[src/rtl/gate_ref_pkg.sv]
// Shared definitions for the registered golden-reference gate model:
// function codes, input width and the active-input-count rule.
package gate_ref_pkg;

    localparam int N_MAX = 8;

    typedef enum logic [2:0] {
        GATE_AND  = 3'd0,
        GATE_OR   = 3'd1,
        GATE_NAND = 3'd2,
        GATE_NOR  = 3'd3,
        GATE_XOR  = 3'd4,
        GATE_XNOR = 3'd5
    } gate_sel_t;

    // An input count of 0 or anything above N_MAX means "all inputs active".
    function automatic logic [3:0] eff_inputs(input logic [3:0] n);
        return (n == 4'd0 || n > 4'(N_MAX)) ? 4'(N_MAX) : n;
    endfunction

endpackage

[src/rtl/gate_reduce8.sv]
// Combinational masking plus the six reductions of the low n_inputs bits.
// Inactive bits are replaced by the identity element of each reduction.
module gate_reduce8
    import gate_ref_pkg::*;
(
    input  logic [N_MAX-1:0] in_pattern,
    input  logic [3:0]       n_inputs,
    output logic             and_r,
    output logic             or_r,
    output logic             nand_r,
    output logic             nor_r,
    output logic             xor_r,
    output logic             xnor_r
);

    logic [3:0]       n_eff;
    logic [N_MAX-1:0] and_in;
    logic [N_MAX-1:0] or_in;

    assign n_eff = eff_inputs(n_inputs);

    always_comb begin
        // NOTE: defaults first so every path assigns every bit; otherwise a latch is inferred.
        and_in = '1;
        or_in  = '0;
        for (int i = 0; i < N_MAX; i++) begin
            if (4'(i) < n_eff) begin
                and_in[i] = in_pattern[i];
                or_in[i]  = in_pattern[i];
            end
        end
    end

    // OR, NOR, XOR and XNOR share the zero-filled vector.
    assign and_r  = &and_in;
    assign nand_r = ~and_r;
    assign or_r   = |or_in;
    assign nor_r  = ~or_r;
    assign xor_r  = ^or_in;
    assign xnor_r = ~xor_r;

endmodule

[src/rtl/nand8_gate_ref.sv]
// Registered golden-reference gate: masked reduction, function select and a
// one-cycle output stage, plus the legacy combinational 8-input NAND tap.
module nand8_gate_ref
    import gate_ref_pkg::*;
(
    input  logic             clk,
    input  logic             rst,
    input  logic             in_valid,
    input  logic [N_MAX-1:0] in_pattern,
    input  logic [3:0]       n_inputs,
    input  logic [2:0]       gateSelect,
    output logic             y,
    output logic             y_valid,
    output logic             sel_err,
    output logic             nand8
);

    logic and_r, or_r, nand_r, nor_r, xor_r, xnor_r;
    logic result;
    logic illegal;

    gate_reduce8 u_reduce (
        .in_pattern (in_pattern),
        .n_inputs   (n_inputs),
        .and_r      (and_r),
        .or_r       (or_r),
        .nand_r     (nand_r),
        .nor_r      (nor_r),
        .xor_r      (xor_r),
        .xnor_r     (xnor_r)
    );

    always_comb begin
        result  = 1'b0;
        illegal = 1'b0;
        case (gate_sel_t'(gateSelect))
            GATE_AND:  result = and_r;
            GATE_OR:   result = or_r;
            GATE_NAND: result = nand_r;
            GATE_NOR:  result = nor_r;
            GATE_XOR:  result = xor_r;
            GATE_XNOR: result = xnor_r;
            default:   illegal = 1'b1;
        endcase
    end

    // Reset wins over a same-cycle sample; y and sel_err hold while idle.
    always_ff @(posedge clk) begin
        // NOTE: non-blocking assignments so every register samples pre-edge values.
        if (rst) begin
            y       <= 1'b0;
            sel_err <= 1'b0;
            y_valid <= 1'b0;
        end else begin
            y_valid <= in_valid;
            if (in_valid) begin
                y       <= result;
                sel_err <= illegal;
            end
        end
    end

    assign nand8 = ~&in_pattern;

endmodule

[config.mk]
export PLATFORM = ihp-sg13g2
export DESIGN_NAME = nand8_gate_ref
export DESIGN_NICKNAME = d
export VERILOG_FILES = /design/src/rtl/gate_ref_pkg.sv /design/src/rtl/gate_reduce8.sv /design/src/rtl/nand8_gate_ref.sv
export SDC_FILE = /design/constraint.sdc
export NUM_CORES = 1
export LEC_CHECK = 0
export ABC_AREA = 1
export BUFFER_PORTS_ARGS = -buffer_cell sg13g2_buf_2
export CAP_MARGIN = 20
export CELL_PAD_IN_SITES_DETAIL_PLACEMENT = 0
export CELL_PAD_IN_SITES_GLOBAL_PLACEMENT = 1
export CORE_AREA = 22 22 85 88
export DETAILED_ROUTE_END_ITERATION = 16
export DIE_AREA = 0 0 107 110
export HOLD_SLACK_MARGIN = 0.12
export PLACE_DENSITY = 0.59
export SETUP_SLACK_MARGIN = 0.3
export SYNTH_ARGS = -nofsm -noshare
export SYNTH_HDL_FRONTEND = slang
export SYNTH_SLANG_ARGS = --single-unit
[constraint.sdc]
create_clock -name clk -period 1 [get_ports clk]
set_input_delay 0 -clock clk [delete_from_list [all_inputs] [get_ports clk]]
set_output_delay 0 -clock clk [all_outputs]
set_load 0.05 [all_outputs]
==> reports/results.ini, run 1 <==
[run_status]
status = finished, final reports clean

[timing]
fin_skew_ns = 0
setup_violations = 0
maxClockFrequency_ghz = 1.103
whs_ns = 0.1087
drv_fanout = 0
finalWorstSetupSlack_ns = 0.09377
post-route-min-period_ns = 0.9062
period_share_pct = 90.62
worst_pin_slew_ns = 0.1877
rsz0062_at_grt = true
slew_viol_final = 0
hold_viol_final = 0
relSlewSlack_pct = 92.52

[place]
dpl.hpwl_um = 2009
gp_congestion = 0.5195
pre_cts_slack_ns = -0.08555
dp_cells = 123
io_buffers = 21

[pwr]
ir_worst_vdd_mv = 1.191
leakagePower_uw = 0.1695
p_per_area_mw_per_mm2 = 333.1

[synthesis]
synth_area_um2 = 872.7
yosysUniqueCellTypes = 17
postSynthAreaPerCell_um2 = 9.486
ys_seq_area_share_pct = 16.84
yosysWarnings = 1
ys_seq_elements = 3
syn_inst = 92

[die]
dieArea_mm2 = 0.01177
die_w_um = 107
rows = 17
start_util_pct = 21.60
die_height_um = 110
coreArea_mm2 = 0.004041
io-pin-count = 22
n_tap_cell = 0

[setup_path]
critPathKind = primary input to flip-flop
start_kind = primary input
path_max_fanout = 4
critical_path.top_delay_family = simple AND/OR/NAND/NOR gates
path_buf_inv = 3
timing.rr.end = y$_SDFFE_PP0P_
cp.required_ns = 1.02
timing.reg2reg.setup_slack_ns = 0.57
cp.arrival_ns = 0.92
cp_common_cell = nand2_2
rr_worst_depth = 2
cp_slowest_cell = a21oi_1
path_cells = buf_4, buf_1, nor2_2, a21oi_1, nand2_2, inv_1, nand2_1, nand2_2, nand2_2, nand2_1, nand2b_1, nand3_1, nand3_1, a21oi_1
max_stage_delay_ns = 0.11
end_kind = flip-flop
rr_startpoint = y$_SDFFE_PP0P_

[route]
via_per_inst = 4.902
final_antenna_net_count = 0
drc = 0
first_iter_violations = 30
totalWireLength_um = 2320
wl_per_cell_um = 17.58
vias = 647
drtPass1Iterations = 4

[hold_path]
worstHoldEndpoint = y$_SDFFE_PP0P_
hold_path_class = primary input to flip-flop
min_from = in_valid
whs_path_depth = 4

[clock_tree]
clk_pin_slew_ns = 0.03
clk_latency_ns = 0.13
cts.sinks = 3
numCtsBuffers = 3
cts_setup_buffers = 0
htree_num_levels = 1
cts_tree = built
clock_path_buffers = 2
cts_root_buf = buf_2

[layout]
layout-drive-gt1-share_pct = 28.03
final_util_pct = 34.62
fin_nets = 151
antennaDiodeCount = 0
fillers = 296
area_growth_pct = 60.29
finalNonFillerCells = 132

[global_routing]
grt_pass1_wl_um = 3794
grt_max_degree = 5
grt_usage_pct = 2.893
grt_pass1_vias = 669
grt_overflow_total = 0
antenna_found_initial = 0

[run]
maxCapViolations = 0

state kept, by name (all words and copies together) (netlist names):
signal   cells
sel_err      1
y            1
y_valid      1
routing by layer:
layer / global-route usage, % / routed length (µm) / up-vias
Metal1: - / - / 371
Metal5: 0 / 0 / -
Metal4: 0 / 26 / 0
Metal3: 4.459 / 1023 / 7
Metal2: 7.435 / 1269 / 269
placed cells by master (no fill, tap or decap), types with 5 or more instances in the layout:
cell type,n
a21oi_1,6
o21ai_1,5
nand2b_1,6
inv_1,13
nor2_1,7
nand2_1,19
nand2_2,5
dlygate4sd3_1,5
buf_1,8
buf_2,20
nand3_1,12
stage by stage:
stage / power [µW] / setup TNS, ns / cell area [µm²]
finish: 466.0 / 0 / 1399
global route: 498.4 / -0.003537 / 1399
CTS: 457.5 / 0 / 1334
detailed placement: 330.4 / -0.08555 / 1136
global placement: 329.4 / -0.07944 / 1136
floorplan: 269.7 / 0 / 887.2
how the worst max path moves through the flow:
stage	endpoint	startpoint	cells past startpoint	slack, ns
after floorplan	y$_SDFFE_PP0P_	n_inputs[0]	12	0.09
after global placement	y$_SDFFE_PP0P_	n_inputs[3]	10	-0.08
after detailed placement	y$_SDFFE_PP0P_	n_inputs[1]	14	-0.09
after CTS	y$_SDFFE_PP0P_	n_inputs[0]	13	0.09
after global routing	y$_SDFFE_PP0P_	n_inputs[0]	14	-0.004
final	y$_SDFFE_PP0P_	n_inputs[3]	14	0.09
cell families (layout without fill, tap and decap cells):
kind of cell | Yosys count | after routing | share of synthesized area, %
AO/OA/AOI/OAI | 12 | 12 | 12.47
XOR/XNOR | 4 | 4 | 6.653
buffers and inverters | 16 | 54 | 10.81
flip-flops | 3 | 3 | 16.84
other | 1 | 3 | 0.8316
AND/OR/NAND/NOR | 56 | 56 | 52.39
cells in the mapped netlist:
| cell type | count | share of area (%) |
|---|---|---|
| nand2_1 | 23 | 19 |
| inv_1 | 14 | 8.7 |
| nand3_1 | 12 | 12 |
| nor2_1 | 9 | 7.5 |
| a21oi_1 | 7 | 7.3 |
| nand2b_1 | 6 | 6.2 |
| o21ai_1 | 5 | 5.2 |
| xnor2_1 | 4 | 6.7 |
| dfrbpq_1 | 3 | 17 |
| nor4_1 | 2 | 2.5 |
| inv_2 | 1 | 0.83 |
| inv_4 | 1 | 1.2 |
| nand2_2 | 1 | 1.2 |
| nand4_1 | 1 | 1.2 |
| nor2b_1 | 1 | 1.0 |
| nor3_1 | 1 | 1.0 |
| tiehi | 1 | 0.83 |
worst min-delay path: cells and delay by family:
kind	cells	cell delay, ns
simple gates	1	0.06
buf+inv	2	0.10
compound gates	1	0.06
final cells by class:
| class | count | area (µm²) | area share, % |
|---|---|---|---|
| multi-input combinational | 72 | 662.3 | 47.34 |
| timing repair buffer | 34 | 422.8 | 30.22 |
| sequential | 3 | 147.0 | 10.51 |
| inverter | 16 | 112.5 | 8.042 |
| clock buffer | 3 | 27.22 | 1.946 |
| tie | 3 | 21.77 | 1.556 |
| clock inverter | 1 | 5.443 | 0.3891 |
power breakdown:
group / switching (µW) / internal [µW] / total, µW
Sequential: 1.68 / 170 / 172
Combinational: 97.6 / 96.7 / 194
Clock: 38.5 / 61.4 / 100
Total: 138 / 328 / 466
timing repair:
item / CTS / global route
hold buffers: 3 / 2
endpoints found under the hold margin: 3 / 1
resized for setup: 13 / 6
setup endpoints to repair: 1 / 2
pin swaps: 7 / 9
Power figures use the tool's default switching activity.
==> run 2: changes to the inputs <==
Settings changed: CTS_CLUSTER_DIAMETER set to 200.
Clock period 1 ns to 1.16 ns, I/O delays scaled along.
==> run 2 against run 1 <==
Critical path depth stayed put; hold slack better by 0.0019 ns; non-clock buffer count stayed put; register-to-register slack better by 0.16 ns; total power is 14% lower; design area is 0.39% lower; critical path type unchanged.
==> reports/results.ini, run 2 (synthesis gave the netlist of run 1 again) <==
[die]
dieArea_mm2 = 0.01177  ; unchanged
n_tap_cell = 0  ; unchanged
coreArea_mm2 = 0.004041  ; unchanged
start_util_pct = 21.60  ; unchanged
die_w_um = 107  ; unchanged
rows = 17  ; unchanged
die_height_um = 110  ; unchanged
io-pin-count = 22  ; unchanged

[layout]
fin_nets = 151  ; unchanged
antennaDiodeCount = 0  ; unchanged
layout-drive-gt1-share_pct = 25.76  ; -2.3 points
top_regs = sel_err (1), y (1), y_valid (1)
layout_common_cells = 22 x nand2_1, 21 x buf_2, 13 x inv_1, 12 x nand3_1
fillers = 302  ; +2.0%
area_growth_pct = 59.67
final_common_cell = nand2_1

[timing]
drv_fanout = 0  ; unchanged
finalWorstSetupSlack_ns = 0.2232  ; +0.1294 ns
slew_viol_final = 0  ; unchanged
fin_skew_ns = 0  ; unchanged
relSlewSlack_pct = 91.64  ; -0.88 points
period_share_pct = 80.76
rsz0062_at_grt = true
tns_ns = 0  ; unchanged
post-route-min-period_ns = 0.9368
hold_viol_final = 0  ; unchanged
worst_pin_slew_ns = 0.2096  ; +0.02196 ns
maxClockFrequency_ghz = 1.067
setup_violations = 0  ; unchanged

[route]
drc = 0  ; unchanged
final_antenna_net_count = 0  ; unchanged
wl_per_cell_um = 18.23  ; +3.7%
drtPass1Iterations = 4  ; unchanged
totalWireLength_um = 2406  ; +3.7%
vias = 674  ; +4.2%
first_iter_violations = 27  ; -10%
via_per_inst = 5.106  ; +4.2%

[global_routing]
grt_pass1_wl_um = 3859  ; +1.7%
grt_pass1_vias = 677  ; +1.2%
grt_max_degree = 5  ; unchanged
antenna_found_initial = 0  ; unchanged
grt_overflow_total = 0  ; unchanged
grt_usage_pct = 2.965  ; +0.072 points

[setup_path]
max_stage_delay_ns = 0.11  ; about the same
timing.rr.end = y$_SDFFE_PP0P_
cp.arrival_ns = 0.95  ; +0.03 ns
rr_worst_depth = 2  ; unchanged
cp_common_cell = nand2_1
path_max_fanout = 4  ; unchanged
end_kind = flip-flop
path_cells = buf_4, inv_2, nand3_1, buf_1, buf_2, nand3_1, nand2_1, nor2_2, nand2_2, xnor2_1, nand2_1, nand2_1, nor2_1, a21oi_1
rr_startpoint = y$_SDFFE_PP0P_
cp.required_ns = 1.18  ; +0.16 ns
critPathKind = primary input to flip-flop
start_kind = primary input
cp_slowest_cell = nand3_1
timing.reg2reg.setup_slack_ns = 0.73  ; +0.16 ns

[place]
io_buffers = 21  ; unchanged
dpl.hpwl_um = 1919  ; -4.4%
pre_cts_slack_ns = 0.03477  ; +0.1203 ns
gp_congestion = 0.5202  ; +0.13%

[run]
maxCapViolations = 0  ; unchanged

[hold_path]
hold_path_class = primary input to flip-flop
whs_path_depth = 4  ; unchanged
min_from = gateSelect[1]
worstHoldEndpoint = y$_SDFFE_PP0P_

[clock_tree]
clk_pin_slew_ns = 0.03  ; about the same
cts_root_buf = buf_2
cts_tree = built
numCtsBuffers = 3  ; unchanged
clk_latency_ns = 0.13  ; about the same
clock_path_buffers = 2  ; unchanged
htree_num_levels = 1  ; unchanged
cts.sinks = 3  ; unchanged

[run_status]
status = finished, final reports clean

[pwr]
leakagePower_uw = 0.1689  ; -0.39%
ir_worst_vdd_mv = 1.916  ; +61%
p_per_area_mw_per_mm2 = 287.7  ; -14%

-- run 2: final cells by class --
class	instances	area, µm²	share of cell area, %
Timing Repair Buffer	34	442.7	31.77
Inverter	16	108.9	7.812
Clock buffer	3	27.22	1.953
Multi-Input combinational cell	72	640.5	45.96
Sequential cell	3	147.0	10.55
Clock inverter	1	5.443	0.3906
Tie cell	3	21.77	1.562
-- run 2: timing repair --
action	CTS	global route
hold buffers	4	4
endpoints found under the hold margin	3	1
resized for setup	9	6
setup buffers	2	3
setup endpoints to repair	1	2
pin swaps	8	6
-- run 2: per-layer routing --
layer | routed length [µm] | GRT usage, % | part of all wire [%]
Metal2 | 1283 | 7.598 | 53
Metal3 | 1062 | 4.586 | 44
Metal4 | 60 | 0 | 2.5
Metal5 | 0 | 0 | 0
-- run 2: through the flow --
| step | instance area, µm² | std cells | hold slack, ns | util, % | total power (µW) |
|---|---|---|---|---|---|
| 3_5_place_dp | 1085 | 116 | 0.1329 | 26.85 | 279.2 |
| 2_1_floorplan | 887.2 | 94 | 0.05272 | - | 232.5 |
| 4_1_cts | 1299 | 126 | 0.1165 | 32.15 | 390.4 |
| 3_3_place_gp | 1085 | 116 | 0.1330 | 26.85 | 279.1 |
| 5_1_grt | 1393 | 132 | 0.1224 | 34.49 | 432.4 |
| 6_report | 1393 | 132 | 0.1106 | 34.49 | 401.0 |
-- run 2: critical path: cells and delay by family --
| kind | cells | cell delay (ns) |
|---|---|---|
| buffers and inverters | 4 | 0.29 |
| XOR/XNOR | 1 | 0.09 |
| AO/OA/AOI/OAI | 1 | 0.06 |
| AND/OR/NAND/NOR | 8 | 0.52 |
-- run 2: worst max path at each step --
stage                           start             end  slack, ns
after floorplan           n_inputs[0]  y$_SDFFE_PP0P_       0.25
after global placement    n_inputs[1]  y$_SDFFE_PP0P_       0.03
after detailed placement  n_inputs[1]  y$_SDFFE_PP0P_       0.03
after CTS                 n_inputs[0]  y$_SDFFE_PP0P_       0.20
after global routing      n_inputs[3]  y$_SDFFE_PP0P_       0.13
final                     n_inputs[3]  y$_SDFFE_PP0P_       0.22
-- run 2: power breakdown --
| group | total, µW | internal (µW) | switching, µW |
|---|---|---|---|
| clock | 85.8 | 53.0 | 32.7 |
| combinational | 167 | 85.7 | 81.8 |
| sequential | 148 | 146 | 1.27 |
| total | 401 | 285 | 116 |
==> run 3: changes to the inputs <==
Clock period 1.16 ns to 0.9 ns, I/O delays scaled along.
==> run 3 against run 2 <==
Utilization up 1.8 points; via count unchanged; clock power up 24%; critical path depth down 1; die area unchanged; total power up 31%; setup slack worse by 0.27 ns; the flow now finishes with violations (setup timing); sequential power up 29%; non-clock buffer count up 7; count of clock-buffer cells in the layout unchanged; sequential cell count unchanged; design area up 5.1%.
==> reports/results.ini, run 3 (synthesis gave the netlist of run 1 again) <==
[global_routing]
grt_pass1_vias = 715  ; +5.6%
antenna_found_initial = 0  ; unchanged
grt_overflow_total = 0  ; unchanged
grt_pass1_wl_um = 4154  ; +7.6%
grt_max_degree = 5  ; unchanged
grt_usage_pct = 3.226  ; +0.26 points

[pwr]
leakagePower_uw = 0.1672  ; -0.97%
p_per_area_mw_per_mm2 = 359.0  ; +25%
ir_worst_vdd_mv = 1.744  ; -8.9%

[timing]
relSlewSlack_pct = 92.53  ; +0.89 points
hold_viol_final = 0  ; unchanged
worst_pin_slew_ns = 0.1872  ; -0.02241 ns
finalWorstSetupSlack_ns = -0.04750  ; -0.2707 ns
rsz0062_at_grt = true
drv_fanout = 0  ; unchanged
fin_skew_ns = 0  ; unchanged
period_share_pct = 105.3
whs_ns = 0.08069  ; -0.02993 ns
tns_ns = -0.04750  ; -0.04750 ns
maxClockFrequency_ghz = 1.055
setup_violations = 1  ; +1
slew_viol_final = 0  ; unchanged
post-route-min-period_ns = 0.9475

[hold_path]
hold_path_class = primary input to flip-flop

[layout]
regArea_um2 = 147.0  ; unchanged
top_regs = sel_err (1), y (1), y_valid (1)
layout_common_cells = 23 x buf_2, 21 x nand2_1, 13 x buf_1, 12 x nand3_1, 10 x inv_1
antennaDiodeCount = 0  ; unchanged
fin_nets = 158  ; +4.6%
fillers = 281  ; -7.0%
layout-drive-gt1-share_pct = 30.22  ; +4.5 points
final_common_cell = buf_2
multi_input_area_um2 = 655.0  ; +2.3%
area_growth_pct = 67.78

[die]
n_tap_cell = 0  ; unchanged
coreArea_mm2 = 0.004041  ; unchanged
die_w_um = 107  ; unchanged
start_util_pct = 21.60  ; unchanged
io-pin-count = 22  ; unchanged
rows = 17  ; unchanged
dieArea_mm2 = 0.01177  ; unchanged
die_height_um = 110  ; unchanged

[route]
final_antenna_net_count = 0  ; unchanged
totalWireLength_um = 2500  ; +3.9%
drt-metal2-wl_um = 1398  ; +9.0%
drc = 0  ; unchanged
via_per_inst = 4.849  ; -5.0%
drtPass1Iterations = 4  ; unchanged
first_iter_violations = 24  ; -11%
wl_per_cell_um = 17.99  ; -1.3%
wl_metal3_um = 1048  ; -1.3%
route.metal4.wl_um = 54  ; -10%
vias = 674  ; unchanged

[place]
pre_cts_slack_ns = -0.2295  ; -0.2642 ns
dpl.hpwl_um = 2071  ; +7.9%
gp_congestion = 0.5130  ; -1.4%
io_buffers = 21  ; unchanged

[setup_path]
path_max_fanout = 3  ; -1
critPathKind = primary input to flip-flop
start_kind = primary input
end_kind = flip-flop
cp.required_ns = 0.90  ; -0.28 ns
cp.arrival_ns = 0.95  ; about the same

[clock_tree]
clk_latency_ns = 0.13  ; about the same
cts_tree = built
numCtsBuffers = 3  ; unchanged
cts_root_buf = buf_2
clk_pin_slew_ns = 0.03  ; about the same
htree_num_levels = 1  ; unchanged
cts.sinks = 3  ; unchanged
clock_path_buffers = 2  ; unchanged

[run_status]
status = finished with violations
violations = setup timing

[run]
maxCapViolations = 0  ; unchanged

==> run 3: final cells by class <==
cell class,count,area share (%)
clock buffers,3,1.859
tie cells,3,1.487
clock inverters,1,0.3717
inverters,16,9.046
flip-flops and latches,3,10.04
repair buffers,41,32.47
multi-input cells,72,44.73
==> run 3: timing repair <==
| item | 4_1_cts | 5_1_grt |
|---|---|---|
| setup endpoints to repair | 2 | 3 |
| hold endpoints to repair | 3 | 3 |
| resized for setup | 8 | 15 |
| pin swaps | 3 | 11 |
| setup buffers | 3 | 0 |
| hold buffers | 3 | 1 |
==> run 3: worst max-delay path: stages <==
cell	delay, ns
buf_16	0.05
buf_1	0.07
nand3_1	0.13
o21ai_1	0.14
nand2b_1	0.09
buf_1	0.07
nor2b_1	0.07
nand2_1	0.04
xnor2_1	0.08
nand2_1	0.06
nand2_1	0.04
nor2_1	0.03
a21oi_1	0.08
==> run 3: through the flow <==
stage	std cells	utilization, %	cell area (µm²)	total power, µW
after floorplan	94	-	916.3	302.1
final	139	36.24	1464	525.7
after global routing	139	36.24	1464	565.8
after global placement	129	29.91	1208	377.1
after CTS	139	34.58	1397	513.5
after detailed placement	129	29.91	1208	378.6
==> run 3: layer usage <==
layer | vias to the layer above | GRT usage (%) | share of wire, %
Metal1 | 386 | - | -
Metal5 | - | 0 | 0
Metal3 | 12 | 4.841 | 42
Metal2 | 276 | 8.456 | 56
Metal4 | 0 | 0 | 2.2
==> run 3: worst paths after layout <==
path / start / endpoint / slack, ns / cells past startpoint
hold reg to reg: sel_err$_SDFFE_PP0P_ / sel_err$_SDFFE_PP0P_ / 0.31 / 2
setup reg to reg: y$_SDFFE_PP0P_ / y$_SDFFE_PP0P_ / 0.44 / 2
setup / recovery: n_inputs[0] / y$_SDFFE_PP0P_ / -0.05 / 13
hold / removal: in_valid / sel_err$_SDFFE_PP0P_ / 0.08 / 3
==> run 3: where the power goes <==
| group | total (µW) | internal [µW] | switching [µW] |
|---|---|---|---|
| combinational | 228 | 114 | 115 |
| clock | 106 | 68.1 | 38.1 |
| sequential | 191 | 189 | 1.97 |
